### src/rtl/md_pkg.sv
// Shared types and opcode decode helpers for the iterative multiply/divide unit.
package md_pkg;

    typedef enum logic [3:0] {
        MD_NONE  = 4'd0,
        MD_MULTU = 4'd1,
        MD_DIVU  = 4'd2,
        MD_MULT  = 4'd3,
        MD_DIV   = 4'd4,
        MD_MTHI  = 4'd5,
        MD_MTLO  = 4'd6,
        MD_MADD  = 4'd7,
        MD_MADDU = 4'd8,
        MD_MSUB  = 4'd9,
        MD_MSUBU = 4'd10
    } md_op_e;

    typedef enum logic [1:0] {
        IDLE,
        CALC,
        FIX
    } md_state_e;

    function automatic logic is_mul(input logic [3:0] op);
        return (op == MD_MULTU) || (op == MD_MULT) || (op == MD_MADD) ||
               (op == MD_MADDU) || (op == MD_MSUB) || (op == MD_MSUBU);
    endfunction

    function automatic logic is_div(input logic [3:0] op);
        return (op == MD_DIVU) || (op == MD_DIV);
    endfunction

    function automatic logic is_signed(input logic [3:0] op);
        return (op == MD_MULT) || (op == MD_DIV) || (op == MD_MADD) || (op == MD_MSUB);
    endfunction

    function automatic logic is_acc(input logic [3:0] op);
        return (op == MD_MADD) || (op == MD_MADDU) || (op == MD_MSUB) || (op == MD_MSUBU);
    endfunction

    function automatic logic is_sub(input logic [3:0] op);
        return (op == MD_MSUB) || (op == MD_MSUBU);
    endfunction

endpackage

### src/rtl/md_div_step.sv
// One restoring-division step: shift in a dividend bit, subtract divisor if it fits.
// Purely combinational.
module md_div_step #(
    parameter int W = 32
) (
    input  logic [W-1:0] rem_i,
    input  logic [W-1:0] div_i,
    input  logic         bit_i,
    output logic [W-1:0] rem_o,
    output logic         q_o
);

    logic [W:0] trial;
    logic [W:0] diff;

    // rem_i < div_i holds, so trial < 2*div_i and the W+1-bit difference cannot wrap.
    assign trial = {rem_i, bit_i};
    assign diff  = trial - {1'b0, div_i};
    assign q_o   = ~diff[W];
    assign rem_o = q_o ? diff[W-1:0] : trial[W-1:0];

endmodule

### src/rtl/md_iter_unit.sv
// Iterative multiply/divide unit owning HI/LO: one result bit per cycle, W+1 cycle latency.
// busy stays high for the whole operation; rupt aborts without touching HI/LO.
module md_iter_unit
    import md_pkg::*;
#(
    parameter int W = 32
) (
    input  logic         clk,
    input  logic         reset,
    input  logic         rupt,
    input  logic         start,
    input  logic [3:0]   md_op,
    input  logic [W-1:0] src1,
    input  logic [W-1:0] src2,
    output logic         busy,
    output logic [W-1:0] hi,
    output logic [W-1:0] lo,
    output logic         done,
    output logic         div_zero
);

    localparam int CW = $clog2(W);

    md_state_e       state_q;
    logic [CW-1:0]   cnt_q;
    logic [3:0]      op_q;
    logic [W-1:0]    a_q;
    logic [2*W-1:0]  acc_q;
    logic [2*W-1:0]  base_q;
    logic            neg_res_q;
    logic            neg_rem_q;
    logic [W-1:0]    hi_q;
    logic [W-1:0]    lo_q;
    logic            done_q;
    logic            dz_q;

    logic            s1_neg, s2_neg;
    logic [W-1:0]    s1_mag, s2_mag;
    logic            accept;
    logic [W:0]      mul_sum;
    logic [2*W-1:0]  acc_d;
    logic [W-1:0]    div_rem;
    logic            div_q;
    logic [2*W-1:0]  prod_fix;
    logic [2*W-1:0]  mul_res_d;
    logic [W-1:0]    quo_fix, rem_fix;

    assign s1_neg = is_signed(md_op) & src1[W-1];
    assign s2_neg = is_signed(md_op) & src2[W-1];
    assign s1_mag = s1_neg ? -src1 : src1;
    assign s2_mag = s2_neg ? -src2 : src2;
    assign accept = (state_q == IDLE) & start & ~rupt & (is_mul(md_op) | is_div(md_op));

    // acc_q holds {partial product, multiplier} for multiplies and {remainder, dividend/quotient} for divides.
    assign mul_sum = {1'b0, acc_q[2*W-1:W]} + (acc_q[0] ? {1'b0, a_q} : '0);

    md_div_step #(.W(W)) u_div_step (
        .rem_i (acc_q[2*W-1:W]),
        .div_i (a_q),
        .bit_i (acc_q[W-1]),
        .rem_o (div_rem),
        .q_o   (div_q)
    );

    always_comb begin
        acc_d = {mul_sum, acc_q[W-1:1]};
        if (is_div(op_q)) begin
            acc_d = {div_rem, acc_q[W-2:0], div_q};
        end
    end

    assign prod_fix = neg_res_q ? -acc_q : acc_q;
    assign quo_fix  = neg_res_q ? -acc_q[W-1:0] : acc_q[W-1:0];
    assign rem_fix  = neg_rem_q ? -acc_q[2*W-1:W] : acc_q[2*W-1:W];

    always_comb begin
        mul_res_d = prod_fix;
        if (is_acc(op_q)) begin
            mul_res_d = is_sub(op_q) ? (base_q - prod_fix) : (base_q + prod_fix);
        end
    end

    always_ff @(posedge clk) begin
        if (reset) begin
            state_q   <= IDLE;
            cnt_q     <= '0;
            op_q      <= '0;
            a_q       <= '0;
            acc_q     <= '0;
            base_q    <= '0;
            neg_res_q <= 1'b0;
            neg_rem_q <= 1'b0;
            hi_q      <= '0;
            lo_q      <= '0;
            done_q    <= 1'b0;
            dz_q      <= 1'b0;
        end else begin
            done_q <= 1'b0;
            dz_q   <= 1'b0;
            case (state_q)
                IDLE: begin
                    if (accept) begin
                        state_q   <= CALC;
                        cnt_q     <= '0;
                        op_q      <= md_op;
                        a_q       <= is_div(md_op) ? s2_mag : s1_mag;
                        acc_q     <= {{W{1'b0}}, (is_div(md_op) ? s1_mag : s2_mag)};
                        base_q    <= {hi_q, lo_q};
                        neg_res_q <= s1_neg ^ s2_neg;
                        neg_rem_q <= s1_neg;
                    end else if (!rupt && md_op == MD_MTHI) begin
                        hi_q <= src1;
                    end else if (!rupt && md_op == MD_MTLO) begin
                        lo_q <= src1;
                    end
                end
                CALC: begin
                    if (rupt) begin
                        state_q <= IDLE;
                    end else begin
                        acc_q <= acc_d;
                        cnt_q <= cnt_q + 1'b1;
                        if (cnt_q == CW'(W-1)) begin
                            state_q <= FIX;
                        end
                    end
                end
                FIX: begin
                    state_q <= IDLE;
                    if (!rupt) begin
                        done_q <= 1'b1;
                        if (is_div(op_q)) begin
                            // Zero divisor spends full latency but leaves HI/LO intact.
                            if (a_q == '0) begin
                                dz_q <= 1'b1;
                            end else begin
                                hi_q <= rem_fix;
                                lo_q <= quo_fix;
                            end
                        end else begin
                            {hi_q, lo_q} <= mul_res_d;
                        end
                    end
                end
                default: state_q <= IDLE;
            endcase
        end
    end

    assign busy     = (state_q != IDLE);
    assign hi       = hi_q;
    assign lo       = lo_q;
    assign done     = done_q;
    assign div_zero = dz_q;

endmodule
### config.mk
export PLATFORM = asap7
export DESIGN_NAME = md_iter_unit
export DESIGN_NICKNAME = d
export VERILOG_FILES = /design/src/rtl/md_pkg.sv /design/src/rtl/md_div_step.sv /design/src/rtl/md_iter_unit.sv
export SDC_FILE = /design/constraint.sdc
export NUM_CORES = 1
export LEC_CHECK = 0
export BUFFER_PORTS_ARGS = -buffer_cell BUFx2_ASAP7_75t_R
export CORE_ASPECT_RATIO = 1.75
export CORE_MARGIN = 2.5
export CORE_UTILIZATION = 55
export CORNER = TC
export CTS_BUF_LIST = BUFx4_ASAP7_75t_R
export CTS_CLUSTER_DIAMETER = 15
export CTS_CLUSTER_SIZE = 16
export DETAILED_ROUTE_END_ITERATION = 8
export PLACE_DENSITY = 0.81
export RECOVER_POWER = 25
export SYNTH_ARGS = -nofsm -noshare
export SYNTH_HDL_FRONTEND = slang
export SYNTH_SLANG_ARGS = --single-unit
### constraint.sdc
# times in ps, capacitances in fF
create_clock -name clk -period 1160 [get_ports clk]
set_input_delay 232 -clock clk [delete_from_list [all_inputs] [get_ports clk]]
set_output_delay 232 -clock clk [all_outputs]
set_load 3 [all_outputs]
### Word level (Yosys, flattened, before mapping)

Index checks and enable logic that the tools add are counted.

| word-level totals | value |
|---|---|
| input port bits | 72 |
| output and inout bits | 67 |
| memories | 0 |
| bits in read-only memories | 0 |
| logic and storage cells | 127 |
| latch bits | 0 |
| flip-flop bits (word level) | 239 |
| memory bits (writable) | 0 |

| operators by class | value |
|---|---|
| reductions and logical operators | 29 |
| magnitude comparators | 0 |
| shifts and indexed selects | 0 |
| equal/unequal tests | 28 |
| bitwise gates (word level) | 11 |
| muxes and demuxes | 37 |
| multiply operators | 0 |
| divide/modulo/power cells | 0 |
| $add $sub $neg | 10 |

Operators by type and width:

| cell | number |
|---|---|
| two-way mux 32 bit | 19 |
| two-way mux 64 bit | 6 |
| negation 32 bit | 4 |
| case mux 32 bit (2 select lines) | 2 |
| case mux 64 bit (2 select lines) | 1 |
| adder 64 bit | 1 |
| negation 64 bit | 1 |
| subtractor 64 bit | 1 |
| adder 32 x 32 -> 33 bit | 1 |
| subtractor 33 x 32 -> 33 bit | 1 |
| zero test 32 bit | 1 |
| equality test 4 x 3 -> 1 bit, second input constant | 6 |
| equality test 4 bit, second input constant | 6 |
| logical OR 1 bit | 14 |
| equality test 4 x 2 -> 1 bit, second input constant | 3 |
| two-way mux 5 bit | 2 |
| != test 2 bit, second input constant | 5 |
| case mux 5 bit (2 select lines) | 1 |
| two-way mux 2 bit | 3 |
| != test 3 bit, second input constant | 2 |
| AND reduction 6 bit | 1 |
| nonzero test 2 bit | 3 |
| adder 5 x 1 -> 5 bit, second input constant | 1 |
| AND 1 bit | 5 |
| 18 further kinds | 25 |

### Depth between registers and ports, before layout

Gate-level depths: netlist of the first run.

| logic depth | value |
|---|---|
| word-level depth | 10 |
| gate-level depth with buffers | 25 |
| mapped depth without buffers | 19 |

### Cells and area by module

A second synthesis of the first run with hierarchy kept.

| unflattened totals | value |
|---|---|
| cells, all modules | 3969 |
| area, all modules | 458.497 sq um |

Modules (own cells, without submodules):

| module | area an instance (sq um) | instances | cells each | sequential area each (sq um) |
|---|---|---|---|---|
| md_iter_unit | 408.502 | 1 | 3513 | 69.692 |
| md_div_step | 49.995 | 1 | 456 | 0.000 |

### Worst setup path after synthesis of the first run

No wires, ideal clock.

| timing path | value |
|---|---|
| kind | flip-flop to flip-flop |
| start point | register acc_q[0] |
| end point | register acc_q[61] |
| required time | 1139.9 ps |
| path buffers | 8 |
| slack | 313.2 ps |
| period minus slack after synthesis | 846.8 ps |
| library setup time | 20.1 ps |
| stages on the path, launching flop included | 26 |
| arrival time | 826.7 ps |
| path through | DFFHQNx1 > BUFx2 > BUFx2 > BUFx2 > BUFx2 > BUFx2 > BUFx2 > BUFx2 > BUFx2 > OR3x1 > FAx1 > INVx1 > AO21x1 > AO221x1 > AO21x1 > AO21x1 > AO221x1 > AO32x1 > OA211x2 > MAJx2 > MAJx2 > OAI21x1 > AO21x1 > AND4x1 > OR4x1 > OA211x2 |

| on the way | value |
|---|---|
| word-level cells in the longest chain between the ends | 5 |

Ends and longest elaborated chain:

| element | line | source |
|---|---|---|
| from (decl) | md_iter_unit.sv:28 | `logic [2*W-1:0] acc_q;` |
| from (signal assigned) | md_iter_unit.sv:107 | `acc_q <= {{W{1'b0}}, (is_div(md_op) ? s1_mag : s2_mag)};` |
| two-way mux 32 bit | md_iter_unit.sv:55 | `assign mul_sum = {1'b0, acc_q[2*W-1:W]} + (acc_q[0] ? {1'b0, a_q} : '0);` |
| adder 32 x 32 -> 33 bit | md_iter_unit.sv:55 |  |
| two-way mux 64 bit | md_iter_unit.sv:67 | `if (is_div(op_q)) begin` |
| two-way mux 64 bit | md_iter_unit.sv:118 | `if (rupt) begin` |
| case mux 64 bit (2 select lines) | md_iter_unit.sv:100 | `case (state_q)` |

Every way passes these cells. The select of a mux whose other input is x is not followed.
A chain may end at the register's enable or synchronous reset.

### Worst setup path after layout of the first run

| timing path | value |
|---|---|
| start point | register op_q[2] |
| end point | register hi_q[29], in the netlist hi[29] |

| on the way | value |
|---|---|
| word-level cells in the longest chain between the ends | 8 |
| elaborated cells on any way between the ends | 18 |
| classes of those cells | 7 x eq/ne; 5 x mux; 6 x reduce/logical |

Ends and longest elaborated chain:

| element | line | source |
|---|---|---|
| from (decl) | md_iter_unit.sv:26 | `logic [3:0] op_q;` |
| from (signal assigned) | md_iter_unit.sv:105 | `op_q <= md_op;` |
| equality test 4 x 3 -> 1 bit / equality test 4 bit (equally long branches) | md_pkg.sv:38 | `return (op == MD_MADD) \|\| (op == MD_MADDU) \|\| (op == MD_MSUB) \|\| (op == MD_MSUBU);` |
| logical OR 1 bit (3 in a row) | md_pkg.sv:38 |  |
| two-way mux 64 bit | md_iter_unit.sv:78 | `if (is_acc(op_q)) begin` |
| two-way mux 32 bit | md_iter_unit.sv:132 | `if (is_div(op_q)) begin` |
| two-way mux 32 bit | md_iter_unit.sv:130 | `if (!rupt) begin` |
| case mux 32 bit (2 select lines) | md_iter_unit.sv:100 |  |
| to (signal assigned) | md_iter_unit.sv:112 | `hi_q <= src1;` |
| to (signal assigned) | md_iter_unit.sv:137 | `hi_q <= rem_fix;` |
| to (signal assigned) | md_iter_unit.sv:141 | `{hi_q, lo_q} <= mul_res_d;` |
| to (decl) | md_iter_unit.sv:32 | `logic [W-1:0] hi_q;` |

Several ways; a longest one is shown, not always the timed one. The select of a mux whose other input is x is not followed.

==> metrics, run 1 <==
most frequent cells in the layout=343 x XNOR2x2, 326 x AO21x1, 252 x OA211x2; largest net degree at the start of global routing=85; Final Hold Viols=0; Hold Path Depth=2; nature of the critical path endpoint=flip-flop; via density per instance=around 9.3; Netlist Area Pre-Place=about 410 µm²; most common cell after layout, fill and taps aside=XNOR2x2; # fillers=between 4,000 and 5,000; fmax=approximately 1.2 GHz; Pwr Density=about 1900 nW/µm²; number of diodes=0; hold_buf cts=0; Post-DP HPWL=approximately 9100 µm; YS warnings=1; Worst Setup SP=op_q[2]; Main synth FF type=DFFHQNx1; Yosys reg bits=239; max-cap violations=0; Psw=between 200 and 300 µW; RSZ-0062 raised after global routing=false; sequential cell area fraction in the yosys report=around 17%; area delta synth->final=0.371%; row cnt=around 130; vias in the first global route=29,163; failing checks=max-slew violations; Syn Nets=between 3,000 and 4,000; FF-to-FF path depth=16; CP bufs+invs=2; period utilisation layout=approximately 73%; Nets=between 3,000 and 4,000; HP Start=lo[25]; drt wl/cell=around 3.3 µm; vias post-DR=34,214; DRC=0; Final Max Tran Viols=64; overall die height=approximately 41 µm; CTS tree=done; worst r2r src=op_q[2]; Synth Instances=roughly 3,500; CP arrival=roughly 950 ps; Worst setup SP type=flip-flop; H-tree Lvls=1; Peak supply drop=a little over 0.9 mV; area of the die=approximately 1100 µm²; crit path cell chain=INVx1 -> OR4x1 -> AND2x2 -> BUFx3 -> AO21x1 -> XNOR2x2 -> XNOR2x2 -> OR4x1 -> OR2x2 -> OA211x2 -> OA21x2 -> OA31x2 -> OA21x2 -> OR4x1 -> AO221x1 -> AO32x1; clock skew=around 14 ps; GRT Total Usage=around an eighth; grt ovf=0; Mean Syn Cell Area=between 0.1 and 0.15 µm²; CP delay by family, top=simple AND/OR/NAND/NOR gates; first-pass GRT wire length=roughly 17,000 µm; async set-reset flop share out of synthesis=0%; flop2flop setup slack=~310 ps; Num CTS Buffers=18; post-cts resize count=0; clock latency at the later pin of the worst-skew pair=111 ps; most used cell, CP=OR4x1; core footprint=741 µm²; Max stage delay on crit path=approximately 130 ps; setup TNS=0 ps; routed wire length=~12,000 µm; Core Util, Final=55.9%; antenna viol nets, final=0; Reg-to-Reg End=hi[29]; Clock power frac=roughly 16%; CTS Root Cell=BUFx4; critical path start-end classification=reg2reg; DIE WIDTH=25.7 µm; sequential share of power=between 30% and 40%; Port Buffers=138; Int Power=489 µW; Clock transition at path regs=~36 ps; # IOs=139; Slew @ Worst Pin=422 ps; Slew headroom=-32.0%; Initial Utilization=~56%; P_leak=approximately 420 nW; CP Max Fanout=between 50 and 60; Worst Hold Class=reg2reg; clock sink count=~240; Comb pwr share=between 40% and 50%; critical path depth=16; violation count after the first detailed-routing iteration=between 900 and 1,000; Final GP Congestion=between 0.6 and 0.7; share of layout cells above drive strength 1=45.6%; status=complete, but fails checks; min Tclk post-route=about 850 ps; post-CTS setup buffers=0; Netlist cell types=42; Final setup viols=0; First-pass DRT Iterations=5; CP required=1261 ps; Max Buffers Root-to-Sink=3; CP max stage cell=OR4x1; CP endpoint=hi[29]; Sw Ratio=38.0%
worst min-delay path, cell delays in order (launching register included):
cell and delay, ps:
DFFHQNx1 56, OR3x1 17, NAND2x1 7
metal layers:
metal	GRT usage (%)	routed length, µm
M2	25.0	3450
M3	28.1	6130
M4	3.79	1720
M5	4.56	668
M6	0.148	24
M7	0.234	30
power groups by stage:
| stage | clock (mW) | sequential [mW] | combinational, mW |
|---|---|---|---|
| finish | 0.124 | 0.285 | 0.381 |
| global route | 0.130 | 0.285 | 0.391 |
| CTS | 0.123 | 0.284 | 0.375 |
| detailed placement | 0 | 0.295 | 0.374 |
| global placement | 0 | 0.294 | 0.371 |
| floorplan | 0 | 0.276 | 0.351 |
kinds of logic (layout without fill, tap and decap cells):
family / count (synthesis) / count (layout) / synth area share, %
AOI/OAI and AO/OA: 1094 / 1094 / 30.1
xor gates and xnor gates: 435 / 435 / 16.9
adders and majority gates: 91 / 91 / 2.97
buffers and inverters: 485 / 384 / 7.22
DFF: 239 / 239 / 16.9
and+or+nand+nor: 1175 / 1175 / 25.9
cell usage after synthesis, types with 105 or more instances:
cell / number / share of area [%]
INVx1: 197 / 2.1
OR3x1: 185 / 3.9
AND3x1: 140 / 3.0
NAND2x1: 239 / 5.1
DFFHQNx1: 239 / 17
XNOR2x2: 343 / 13
BUFx2: 277 / 4.9
OA211x2: 252 / 7.1
AO21x1: 327 / 6.9
OA21x2: 205 / 5.1
AND2x2: 191 / 4.1
OR2x2: 140 / 3.0
NOR2x1: 105 / 2.2
sequential cells by signal (all words and copies together) (netlist names):
register   count
lo            32
div_zero       1
base_q        64
neg_rem_q      1
done           1
cnt_q          5
op_q           4
acc_q         64
state_q        2
neg_res_q      1
a_q           32
hi            32
metrics by stage:
| stage | worst slack [ps] | power [mW] | instance area [µm²] | instances | hold WS [ps] |
|---|---|---|---|---|---|
| after floorplan | 313 | 0.627 | 412 | 3519 | 60.1 |
| after global placement | 297 | 0.666 | 411 | 3657 | 62.2 |
| after detailed placement | 295 | 0.668 | 411 | 3657 | 62.1 |
| after CTS | 336 | 0.781 | 414 | 3684 | 61.9 |
| after global routing | 307 | 0.806 | 414 | 3684 | 64.3 |
| final | 312 | 0.790 | 414 | 3684 | 61.4 |
worst min path at each step:
stage,to,slack [ps]
after CTS,lo[25],62
after detailed placement,lo[25],62
after global placement,lo[25],62
after global routing,lo[25],64
final,lo[25],61
after floorplan,lo[25],60
area by class of cell:
cell class | count | area, µm² | area share [%]
multi-input combinational | 2795 | 313 | 75.6
tap | 266 | 7.76 | 1.87
sequential | 239 | 69.7 | 16.8
clock inverter | 1 | 0.0729 | 0.0176
inverter | 197 | 8.62 | 2.08
timing repair buffer | 160 | 12.2 | 2.94
clock buffer | 26 | 2.65 | 0.641
No activity file was read; power rests on OpenSTA's default activity.
==> inputs of run 2 (changes only) <==
Clock period 1160 ps to 790 ps, I/O delays scaled along.
==> metrics, run 2 (synthesis gave the netlist of run 1 again) <==
violation count after the first detailed-routing iteration=1,033 (was 926); post-CTS setup buffers=0 (unchanged); critical path start-end classification=reg2reg (unchanged); max-cap violations=0 (unchanged); CTS Root Cell=BUFx4 (unchanged); post-cts resize count=0 (unchanged); Slew @ Worst Pin=268 ps (was 422 ps); Num CTS Buffers=18 (unchanged); worst r2r src=op_q[0] (was op_q[2]); First-pass DRT Iterations=4 (was 5); status=finished, final reports clean (was complete, but fails checks); CP max stage cell=DFFHQNx1 (was OR4x1); routed wire length=11,900 µm (was 12,000 µm); Initial Utilization=55.7% (unchanged); min Tclk post-route=729 ps (was 848 ps); Worst Hold Class=reg2reg (unchanged); clock latency at the later pin of the worst-skew pair=108 ps (was 111 ps); Final Hold Viols=0 (unchanged); row cnt=133 (unchanged); CP arrival=833 ps (was 949 ps); GRT Total Usage=12.7% (was 12.8%); cell area after layout=417 µm² (was 414 µm²); hold_buf cts=0 (unchanged); Peak supply drop=1.40 mV (was 0.930 mV); overall die height=41.2 µm (unchanged); nature of the critical path endpoint=flip-flop (unchanged); Port Buffers=138 (unchanged); H-tree Lvls=1 (unchanged); Clock transition at path regs=35 ps (was 36 ps); P_leak=430 nW (was 423 nW); area delta synth->final=1.17% (was 0.371%); Max Buffers Root-to-Sink=3 (unchanged); flop2flop setup slack=61 ps (was 312 ps); DP Area=415 µm² (was 411 µm²); Post-DP HPWL=9230 µm (was 9080 µm); Max stage delay on crit path=86 ps (was 128 ps); # fillers=4,148 (was 4,050); Hold EP=lo[25] (unchanged); share of layout cells above drive strength 1=46.1% (was 45.6%); DIE WIDTH=25.7 µm (unchanged); HP Start=lo[25] (unchanged); Final setup viols=0 (unchanged); period utilisation layout=92.2% (was 73.1%); most common cell after layout, fill and taps aside=XNOR2x2 (unchanged); crit path cell chain=XNOR2x1 -> OR4x1 -> AOI21x1 -> XNOR2x2 -> FAx1 -> NOR2x1 -> AO31x2 -> MAJx2 -> OR4x1 -> AND3x1 -> OA211x2 -> AO21x1 -> OA211x2 -> OAI21x1 -> AO21x1 -> XNOR2x2 -> AO211x2 -> AO32x1 (was INVx1 -> OR4x1 -> AND2x2 -> BUFx3 -> AO21x1 -> XNOR2x2 -> XNOR2x2 -> OR4x1 -> OR2x2 -> OA211x2 -> OA21x2 -> OA31x2 -> OA21x2 -> OR4x1 -> AO221x1 -> AO32x1); RSZ-0062 raised after global routing=false (unchanged); Pwr Density=2770 nW/µm² (was 1910 nW/µm²); Hold Path Depth=2 (unchanged); largest net degree at the start of global routing=115 (was 85); number of diodes=0 (unchanged); DRC=0 (unchanged); biggest regs=acc_q x64, base_q x64 (unchanged); first-pass GRT wire length=17,200 µm (about the same); Worst setup SP type=flip-flop (unchanged); Slew headroom=16.1% (was -32.0%); vias in the first global route=29,625 (was 29,163); Final GP Congestion=0.667 (was 0.650); setup TNS=0 ps (unchanged); vias post-DR=33,999 (was 34,214); Final Max Tran Viols=0 (was 64); FF-to-FF path depth=18 (was 16); area of the die=1060 µm² (unchanged); fmax=1.37 GHz (was 1.18 GHz); clock sink count=239 (unchanged); CP required=895 ps (was 1261 ps); antenna viol nets, final=0 (unchanged); # IOs=139 (unchanged); most frequent cells in the layout=343 x XNOR2x2, 326 x AO21x1, 252 x OA211x2 (unchanged); drt wl/cell=3.21 µm (was 3.26 µm); via density per instance=9.14 (was 9.29); Reg-to-Reg End=hi[20] (was hi[29]); core footprint=741 µm² (unchanged); grt ovf=0 (unchanged); CP Max Fanout=7 (was 54); CTS tree=done (unchanged); Nets=3,524 (was 3,487); clock skew=9.38 ps (was 14.4 ps)
==> run 2: cell types whose count changed in the layout (fill, tap and decap cells not counted), sizes merged <==
cell	delta
BUF	+36
INV	-1
==> run 2: where the power goes <==
group / total, mW / leakage, nW / switching [mW] / internal (mW)
Sequential: 0.413 / 53.0 / 0.0342 / 0.378
Clock: 0.177 / 2.98 / 0.120 / 0.0572
Combinational: 0.566 / 374 / 0.283 / 0.283
==> run 2: worst max path at each step <==
stage,startpoint,to,slack [ps],cells after the start
global route,op_q[0],hi[20],48,18
CTS,op_q[0],hi[20],72,18
finish,op_q[0],hi[20],61,18
detailed placement,src1[2],acc_q[30],19,16
global placement,src1[2],acc_q[30],22,16
floorplan,acc_q[0],acc_q[61],3,25
==> run 2: routing by layer <==
layer,track usage (%),up-vias,routed length [µm]
M1,-,12397,-
M7,0.265,-,30
M3,27.5,2707,5970
M5,5.57,12,822
M2,25.2,18468,3460
M6,0,6,6
M4,3.29,409,1640
==> run 2: per-stage QoR <==
stage	total power [mW]	std cells	hold WS, ps	utilization [%]	worst slack [ps]
finish	1.16	3719	62.0	56.3	61.3
detailed placement	0.985	3694	61.6	56.0	19.3
floorplan	0.921	3519	60.1	-	3.23
global route	1.18	3719	63.1	56.3	48.0
global placement	0.981	3694	61.9	56.0	22.3
CTS	1.15	3719	61.3	56.3	72.0
==> run 2: cell type report <==
cell class | instances | area, µm² | share of cell area, %
clock buffer | 25 | 2.55 | 0.612
timing repair buffer | 197 | 15.6 | 3.74
tap | 266 | 7.76 | 1.86
inverter | 197 | 8.66 | 2.08
sequential | 239 | 69.7 | 16.7
multi-input combinational | 2795 | 313 | 75.0
==> run 2: critical path, delay by kind of cell, from the launching register on <==
| kind | cells | cell delay [ps] |
|---|---|---|
| simple gates | 4 | 149 |
| xor+xnor | 3 | 122 |
| compound gates | 9 | 288 |
| flops | 1 | 86 |
| fa+ha+maj | 2 | 74 |
==> inputs of run 3 (changes only) <==
Settings changed: CTS_BUF_LIST BUFx4_ASAP7_75t_R to BUFx4_ASAP7_75t_R BUFx8_ASAP7_75t_R BUFx16f_ASAP7_75t_R.
==> metrics, run 3 (synthesis gave the netlist of run 1 again) <==
DP Cell Count=3,694 (unchanged); Nets=3,524 (unchanged); max-cap violations=0 (unchanged); worst hold slack=62.4 ps (was 62.0 ps); Worst Hold Class=reg2reg (unchanged); Final GP Congestion=0.667 (unchanged); nature of the critical path endpoint=flip-flop (unchanged); Final Max Tran Viols=59 (was 0); P_leak=437 nW (was 430 nW); CP arrival=812 ps (was 833 ps); flop2flop setup slack=58 ps (was 61 ps); status=complete, but fails checks (was finished, final reports clean); First-pass DRT Iterations=6 (was 4); Int Power=831 µW (was 719 µW); CP Max Fanout=7 (unchanged); Sequential Area=69.7 µm² (unchanged); overall die height=41.2 µm (unchanged); area of the die=1060 µm² (unchanged); area delta synth->final=2.06% (was 1.17%); most frequent cells in the layout=343 x XNOR2x2, 326 x AO21x1, 252 x OA211x2 (unchanged); period utilisation layout=92.6% (was 92.2%); Clock transition at path regs=14 ps (was 35 ps); biggest regs=acc_q x64, base_q x64 (unchanged); # IOs=139 (unchanged); Clock power frac=23.5% (was 15.3%); hold_buf cts=0 (unchanged); first-pass GRT wire length=17,200 µm (about the same); vias post-DR=33,999 (unchanged); DIE WIDTH=25.7 µm (unchanged); critical path start-end classification=reg2reg (unchanged); row cnt=133 (unchanged); Pwr Density=3060 nW/µm² (was 2770 nW/µm²); number of diodes=0 (unchanged); H-tree Lvls=1 (unchanged); routed wire length=12,000 µm (was 11,900 µm); Worst setup SP type=flip-flop (unchanged); antenna viol nets, final=0 (unchanged); failing checks=max-slew violations; Comb pwr share=44.0% (was 49.0%); drt wl/cell=3.22 µm (was 3.21 µm); CTS tree=done (unchanged); core footprint=741 µm² (unchanged); Final setup viols=0 (unchanged); most common cell after layout, fill and taps aside=XNOR2x2 (unchanged); grt ovf=0 (unchanged); Post-DP HPWL=9230 µm (unchanged); Top Layer Used=M7 (unchanged); Port Buffers=138 (unchanged); Slew @ Worst Pin=392 ps (was 268 ps); sequential share of power=32.5% (was 35.7%); DRC=0 (unchanged); RSZ-0062 raised after global routing=false (unchanged); clock sink count=239 (unchanged); clock latency at the later pin of the worst-skew pair=93 ps (was 108 ps); WL M3=6010 µm (was 5970 µm); post-cts resize count=0 (unchanged); via density per instance=9.14 (unchanged); Max Buffers Root-to-Sink=3 (unchanged); largest net degree at the start of global routing=115 (unchanged); M2 WL=3500 µm (was 3460 µm); Final Non-Filler Cells=3,719 (unchanged); Peak supply drop=2.29 mV (was 1.40 mV); CTS Root Cell=BUFx8 (was BUFx4); setup TNS=0 ps (unchanged); post-CTS setup buffers=0 (unchanged); Total Power=1.29 mW (was 1.16 mW); Psw=456 µW (was 437 µW); vias in the first global route=29,596 (was 29,625); GRT Total Usage=12.8% (was 12.7%); # fillers=4,121 (was 4,148); clock skew=10.2 ps (was 9.38 ps); min Tclk post-route=732 ps (was 729 ps); Slew headroom=-22.6% (was 16.1%); Num CTS Buffers=18 (unchanged); CP required=870 ps (was 895 ps); M4 wire len=1610 µm (was 1640 µm); footprint of the multi-input gates=313 µm² (unchanged); share of layout cells above drive strength 1=46.1% (unchanged); Sw Ratio=35.4% (was 37.8%); Final Hold Viols=0 (unchanged); violation count after the first detailed-routing iteration=998 (was 1,033); Initial Utilization=55.7% (unchanged); fmax=1.37 GHz (about the same)
[run 3: cell count changes in the layout (fill, tap and decap cells not counted)]
cell	change
BUFx4	-19
BUFx16f	+16
BUFx8	+3
BUFx3	+1
BUFx6f	-1
[run 3: stage by stage]
stage | setup slack, ps | cell area, µm² | util [%]
floorplan | 3.23 | 412 | -
global route | 42.2 | 421 | 56.8
CTS | 65.4 | 421 | 56.8
global placement | 22.3 | 415 | 56.0
finish | 58.1 | 421 | 56.8
detailed placement | 19.3 | 415 | 56.0
[run 3: final timing paths]
| check | start | end | depth (start not counted) |
|---|---|---|---|
| setup / recovery | op_q[0] | hi[20] | 18 |
| hold / removal | lo[25] | lo[25] | 2 |
| setup reg to reg | op_q[0] | hi[20] | 18 |
| hold reg to reg | lo[25] | lo[25] | 2 |
[run 3: final cells by class]
class / count / area share, %
multi-input cells: 2795 / 74.3
flip-flops and latches: 239 / 16.6
inverters: 197 / 2.06
clock buffers: 25 / 1.49
well taps: 266 / 1.84
repair buffers: 197 / 3.69
[run 3: worst max-delay path: stages, from the launching register on]
cell and delay [ps]:
DFFHQNx1 80, XNOR2x1 39, OR4x1 57, AOI21x1 24
XNOR2x2 44, FAx1 44, NOR2x1 22, AO31x2 24
MAJx2 31, OR4x1 38, AND3x1 33, OA211x2 43
AO21x1 34, OA211x2 39, OAI21x1 36, AO21x1 33
XNOR2x2 39, AO211x2 24, AO32x1 30
[run 3: routing by layer]
| metal | up-vias | track usage [%] |
|---|---|---|
| M5 | 20 | 5.36 |
| M4 | 407 | 3.42 |
| M6 | 8 | 0.126 |
| M7 | - | 0.343 |
| M1 | 12397 | - |
| M3 | 2677 | 27.5 |
| M2 | 18490 | 25.2 |
[run 3: power groups by stage]
stage / combinational, mW / sequential (mW) / clock (mW)
after detailed placement: 0.557 / 0.427 / 0
after global placement: 0.554 / 0.427 / 0
after floorplan: 0.515 / 0.406 / 0
final: 0.567 / 0.418 / 0.303
after CTS: 0.559 / 0.417 / 0.302
after global routing: 0.583 / 0.418 / 0.313
